--- src/rtl/imem_fetch_if.sv ---
// Fetch request/response handshake bundle shared by imem_fetch and its requester.
interface imem_fetch_if #(
  parameter int ADDR_W = 6,
  parameter int DATA_W = 32
);
  logic              req_valid;
  logic              req_ready;
  logic [ADDR_W-1:0] req_addr;
  logic              rsp_valid;
  logic              rsp_ready;
  logic [DATA_W-1:0] rsp_data;
  logic              rsp_err;

  modport master (
    output req_valid, req_addr, rsp_ready,
    input  req_ready, rsp_valid, rsp_data, rsp_err
  );

  modport slave (
    input  req_valid, req_addr, rsp_ready,
    output req_ready, rsp_valid, rsp_data, rsp_err
  );
endinterface

--- src/rtl/imem_fetch.sv ---
// Instruction memory with a one-outstanding fetch port and a program-load write port.
// Optional IMEM_FETCH_FLUSH_EN adds a flush input that drops the outstanding fetch.
module imem_fetch #(
  parameter int ADDR_W  = 6,
  parameter int DATA_W  = 32,
  parameter int DEPTH   = 64,
  parameter int LATENCY = 1
) (
  input  logic              clk,
  input  logic              reset_n,
  imem_fetch_if.slave       bus,
  input  logic              we,
  input  logic [ADDR_W-1:0] waddr,
  input  logic [DATA_W-1:0] wdata
`ifdef IMEM_FETCH_FLUSH_EN
  ,
  input  logic              flush
`endif
);

  typedef enum logic [1:0] {IDLE, WAIT, RESP} state_t;

  localparam logic [ADDR_W:0] DEPTH_L  = (ADDR_W + 1)'(DEPTH);
  localparam logic [2:0]      CNT_LOAD = 3'((LATENCY > 1) ? (LATENCY - 2) : 0);

  logic [DATA_W-1:0] mem [0:DEPTH-1];

  state_t            state_q, state_d;
  logic [2:0]        cnt_q, cnt_d;
  logic              err_q, err_d;
  logic [DATA_W-1:0] rd_data_q;

  logic flush_w;
  logic accept;
  logic rd_in_range;
  logic wr_in_range;

`ifdef IMEM_FETCH_FLUSH_EN
  assign flush_w = flush;
`else
  assign flush_w = 1'b0;
`endif

  assign rd_in_range = {1'b0, bus.req_addr} < DEPTH_L;
  assign wr_in_range = {1'b0, waddr} < DEPTH_L;

  // A flush in IDLE must block the accept, so it masks req_ready directly.
  assign bus.req_ready = (state_q == IDLE) && !flush_w;
  assign accept        = bus.req_valid && bus.req_ready;

  // Memory array kept free of reset so it maps onto block RAM; nonblocking
  // write gives read-before-write when both hit the same word.
  always_ff @(posedge clk) begin
    if (we && wr_in_range) begin
      mem[waddr] <= wdata;
    end
  end

  always_ff @(posedge clk) begin
    if (accept && rd_in_range) begin
      rd_data_q <= mem[bus.req_addr];
    end
  end

  always_ff @(posedge clk or negedge reset_n) begin
    if (!reset_n) begin
      state_q <= IDLE;
      cnt_q   <= 3'd0;
      err_q   <= 1'b0;
    end else begin
      state_q <= state_d;
      cnt_q   <= cnt_d;
      err_q   <= err_d;
    end
  end

  always_comb begin
    state_d = state_q;
    cnt_d   = cnt_q;
    err_d   = err_q;
    case (state_q)
      IDLE: begin
        if (accept) begin
          err_d = !rd_in_range;
          if (LATENCY == 1) begin
            state_d = RESP;
          end else begin
            state_d = WAIT;
            cnt_d   = CNT_LOAD;
          end
        end
      end
      WAIT: begin
        if (cnt_q == 3'd0) begin
          state_d = RESP;
        end else begin
          cnt_d = cnt_q - 3'd1;
        end
      end
      RESP: begin
        if (bus.rsp_ready) begin
          state_d = IDLE;
          err_d   = 1'b0;
        end
      end
      default: begin
        state_d = IDLE;
        cnt_d   = 3'd0;
        err_d   = 1'b0;
      end
    endcase
    if (flush_w && (state_q != IDLE)) begin
      state_d = IDLE;
      cnt_d   = 3'd0;
      err_d   = 1'b0;
    end
  end

  // Outputs are zeroed outside RESP, which also hides the unreset read register.
  assign bus.rsp_valid = (state_q == RESP);
  assign bus.rsp_err   = (state_q == RESP) && err_q;
  assign bus.rsp_data  = ((state_q == RESP) && !err_q) ? rd_data_q : '0;

endmodule
--- src/flat_wrapper.sv ---
// flat-port wrapper written by rule: the top's interface ports become plain ports
module imem_fetch_flat 
#(
  parameter int ADDR_W  = 6,
  parameter int DATA_W  = 32,
  parameter int DEPTH   = 64,
  parameter int LATENCY = 1
)
  (clk, reset_n, we, waddr, wdata, bus_req_valid, bus_req_addr, bus_rsp_ready, bus_req_ready, bus_rsp_valid, bus_rsp_data, bus_rsp_err);
  imem_fetch_if #(.ADDR_W(ADDR_W), .DATA_W(DATA_W)) bus_i ();
  input  logic clk;
  input  logic reset_n;
  input  logic we;
  input  logic [ADDR_W-1:0] waddr;
  input  logic [DATA_W-1:0] wdata;
  input wire logic [$bits(bus_i.req_valid)-1:0] bus_req_valid;
  input wire logic [$bits(bus_i.req_addr)-1:0] bus_req_addr;
  input wire logic [$bits(bus_i.rsp_ready)-1:0] bus_rsp_ready;
  output wire logic [$bits(bus_i.req_ready)-1:0] bus_req_ready;
  output wire logic [$bits(bus_i.rsp_valid)-1:0] bus_rsp_valid;
  output wire logic [$bits(bus_i.rsp_data)-1:0] bus_rsp_data;
  output wire logic [$bits(bus_i.rsp_err)-1:0] bus_rsp_err;
  assign bus_i.req_valid = bus_req_valid;
  assign bus_i.req_addr = bus_req_addr;
  assign bus_i.rsp_ready = bus_rsp_ready;
  assign bus_req_ready = bus_i.req_ready;
  assign bus_rsp_valid = bus_i.rsp_valid;
  assign bus_rsp_data = bus_i.rsp_data;
  assign bus_rsp_err = bus_i.rsp_err;
  imem_fetch #(.ADDR_W(ADDR_W), .DATA_W(DATA_W), .DEPTH(DEPTH), .LATENCY(LATENCY)) u_core (.clk(clk), .reset_n(reset_n), .bus(bus_i), .we(we), .waddr(waddr), .wdata(wdata));
endmodule
--- config.mk ---
export PLATFORM = asap7
export DESIGN_NAME = imem_fetch_flat
export DESIGN_NICKNAME = d
export VERILOG_FILES = /design/src/rtl/imem_fetch_if.sv /design/src/rtl/imem_fetch.sv /design/src/flat_wrapper.sv
export SDC_FILE = /design/constraint.sdc
export NUM_CORES = 2
export LEC_CHECK = 0
export BUFFER_PORTS_ARGS = -buffer_cell BUFx2_ASAP7_75t_R
export CAP_MARGIN = 25
export CELL_PAD_IN_SITES_DETAIL_PLACEMENT = 1
export CELL_PAD_IN_SITES_GLOBAL_PLACEMENT = 1
export CORE_MARGIN = 2
export CORE_UTILIZATION = 46
export CORNER = TC
export DETAILED_ROUTE_END_ITERATION = 10
export PLACE_DENSITY_LB_ADDON = 0.1
export SYNTH_ARGS = -nofsm -noshare
export SYNTH_HDL_FRONTEND = slang
export SYNTH_SLANG_ARGS = --single-unit
--- constraint.sdc ---
# times in ps, capacitances in fF
create_clock -name clk -period 380 [get_ports clk]
set_input_delay 114 -clock clk [delete_from_list [all_inputs] [get_ports clk]]
set_output_delay 114 -clock clk [all_outputs]
set_load 2 [all_outputs]
==> flow_summary.json <==
{
  "status": "finished with violations",
  "violations": "negative setup slack",
  "stdcell_area_sq_um": 1520,
  "drt_iter0_markers": 2526,
  "start_util_pct": 46.2,
  "avgRoutedWirePerCell_um": 3.46,
  "path_clk_slew_ps": 17,
  "ys_seq_area_share_pct": 43.6,
  "syn_nets": 11200,
  "crit_path_top_delay_cell": "DFFASRHQNx1",
  "max_stage_delay_ps": 61,
  "power.leakage_nw": 1350,
  "wirelength_mm": 41.3,
  "layout_commonest_cell": "AO21x1",
  "synth_area_sq_um": 1390,
  "cp.arrival_ps": 322,
  "min_path_type": "in2reg",
  "grt-ovfl-total": 0,
  "top_level_ports": 84,
  "cts.sinks": 2081,
  "fin_nets": 11300,
  "postRouteAntennaNets": 0,
  "fin_ws_ps": -55.8,
  "path_cells": "BUFx3 -> BUFx16f -> BUFx12f -> NOR2x2 -> BUFx6f",
  "place_area_sq_um": 1450,
  "fill_cells": 19400,
  "rsz0062_at_grt": "yes",
  "fmax_ghz": 2.29,
  "drive_gt1_share_pct": 23.4,
  "synth-compound-area-share_pct": 24.1,
  "ctsRootBufferMaster": "BUFx16f",
  "synth_cells": 11100,
  "grt_max_degree": 65,
  "setup_viol": 34,
  "synthAdderAreaFrac_pct": 0,
  "synthSimpleGateAreaFrac_pct": 23.6,
  "ys_warn_count": 1,
  "synth.distinct_cells": 33,
  "power_density_nw_per_um2": 13200,
  "gp_congestion": 0.595,
  "start_kind": "flop",
  "min_period_ps": 436,
  "avgSynthCellArea_sq_um": 0.125,
  "h-tree-depth": 3,
  "clock_latency_ps": 130,
  "end_kind": "output port",
  "clockBufferDepth": 4,
  "worstMarginPinSlew_ps": 170,
  "critPathBufInv": 4,
  "grtUsageTotal_pct": 13.7,
  "die-area_sq_um": 3480,
  "clock_skew_ps": 14.0,
  "cts_tree": "built",
  "drv_cap": 0,
  "ys_ff_latch": 2081,
  "worstPathMaxFanout": 6,
  "final_cell_mix": "2197 x AO21x1, 2114 x NOR2x1, 2080 x DFFHQNx1",
  "period_share_pct": 115,
  "relSlewSlack_pct": 46.8,
  "drc": 0,
  "n_antenna_cell": 0,
  "core_sq_um": 3010,
  "dieWidth_um": 59.0,
  "synth_xor_area_share_pct": 0,
  "grt_pass1_vias": 89100,
  "via_per_inst": 8.42,
  "num_rows": 203,
  "ir_drop_v": 0.00616,
  "die_height_um": 59.0,
  "dp_hpwl_mm": 28.7,
  "regArea_sq_um": 607,
  "area_delta_synth_final_pct": 9.18,
  "first_pass_iters": 4,
  "drv_slew": 0,
  "finalHoldViolCount": 0,
  "cpLargestDelayFamily": "buffers and inverters",
  "grt_pass1_wl_mm": 58.1,
  "crit_type": "reg2out",
  "cp.required_ps": 266,
  "cts-buffers-inserted": 119,
  "multi_input_area_sq_um": 664,
  "dr_total_vias": 100000,
  "timing.hold.ws_ps": 31.8,
  "port_buffers": 82,
  "post-place-ws_ps": -115,
  "synth_comb_area_leader": "compound AO/OA/AOI/OAI gates"
}
[state kept, by name, summed over array words and instances, names as in the netlist]
register          count
u_core.state_q        1
u_core.rd_data_q     32
u_core.mem         2048
[through the flow]
stage | utilization (%) | std cells | TNS, ps | power [W]
floorplan | - | 11100 | -1.71 | 0.0134
global placement | 48.2 | 11700 | -4260 | 0.0139
detailed placement | 48.2 | 11700 | -4606 | 0.0140
CTS | 50.5 | 11900 | -2099 | 0.0201
global route | 50.5 | 11900 | -1983 | 0.0206
finish | 50.5 | 11900 | -1245 | 0.0201
[logic make-up (layout without fill, tap and decap cells)]
logic type	count (synthesis)	in the layout
AND/OR/NAND/NOR	3717	3717
AO/OA/AOI/OAI	3414	3414
flip-flops	2081	2081
buffers and inverters	1929	2105
other	2	2
[routing by layer]
layer / wire [um] / GRT usage, %
M2: 16300 / 32.7
M3: 20600 / 29.3
M4: 3660 / 2.48
M5: 679 / 1.62
M6: 0 / 0
M7: 0 / 0
[worst reg2reg max path: cells and delay by family, from the launching register on]
| kind | cells | stage delay (ps) |
|---|---|---|
| compound gates | 1 | 48 |
| flops | 1 | 60 |
| buf+inv | 3 | 94 |
| simple gates | 3 | 130 |
[synth_stat cells (all sizes together)]
cell	instances	area share, %
OAI21	22	0.18
AND3	72	0.45
AND4	16	0.12
OA211	970	8.1
NOR2	2124	13
AOI21	15	0.13
NOR3	15	0.17
INV	840	2.6
TIELO	1	0.0031
NAND2	898	5.6
TIEHI	1	0.0031
AOI211	31	0.39
OA21	140	1.0
OR5	10	0.084
DFFASRHQN	1	0.027
OAI22	1	0.010
OR3	233	1.5
OA33	2	0.021
DFFHQN	2080	44
AO221	3	0.031
AO33	31	0.32
OR2	105	0.66
BUF	1089	6.1
OR4	118	0.87
AND2	126	0.79
AO21	2197	14
AO32	2	0.017
[where the power goes]
part | internal (W) | switching, W
logic | 0.00244 | 0.00170
clock network | 0.00383 | 0.00240
registers | 0.00866 | 0.00108
total | 0.0149 | 0.00518
[path summary, 6_finish.rpt]
kind | startpoint | cells after the start | slack, ps | end
worst max-delay path | u_core.state_q[1] | 5 | -56 | bus_rsp_data[5]
worst min-delay path | wdata[4] | 2 | 32 | u_core.mem[60][4]
worst max register to register | u_core.state_q[1] | 7 | 36 | u_core.rd_data_q[1]
worst min register to register | u_core.mem[63][18] | 2 | 71 | u_core.mem[63][18]
max in group asynchronous | reset_n | 5 | 322 | u_core.state_q[1]
min in group asynchronous | reset_n | 5 | 35 | u_core.state_q[1]
[layout make-up]
cell class	count	area share, %
clock inverter	21	0.109
sequential	2081	39.9
tie	2	0.00576
timing repair buffer	1054	8.34
multi-input combinational	7131	43.7
tap	611	1.17
clock buffer	190	4.29
inverter	840	2.44
[timing repair]
action | in CTS | in global routing
pin swaps | 3 | 3
hold buffers | 9 | 0
hold endpoints to repair | 8 | 0
setup buffers | 3 | 5
gates cloned | 1 | 0
endpoints found under the setup margin | 34 | 34
resized for setup | 45 | 10
Power figures use the tool's default switching activity.
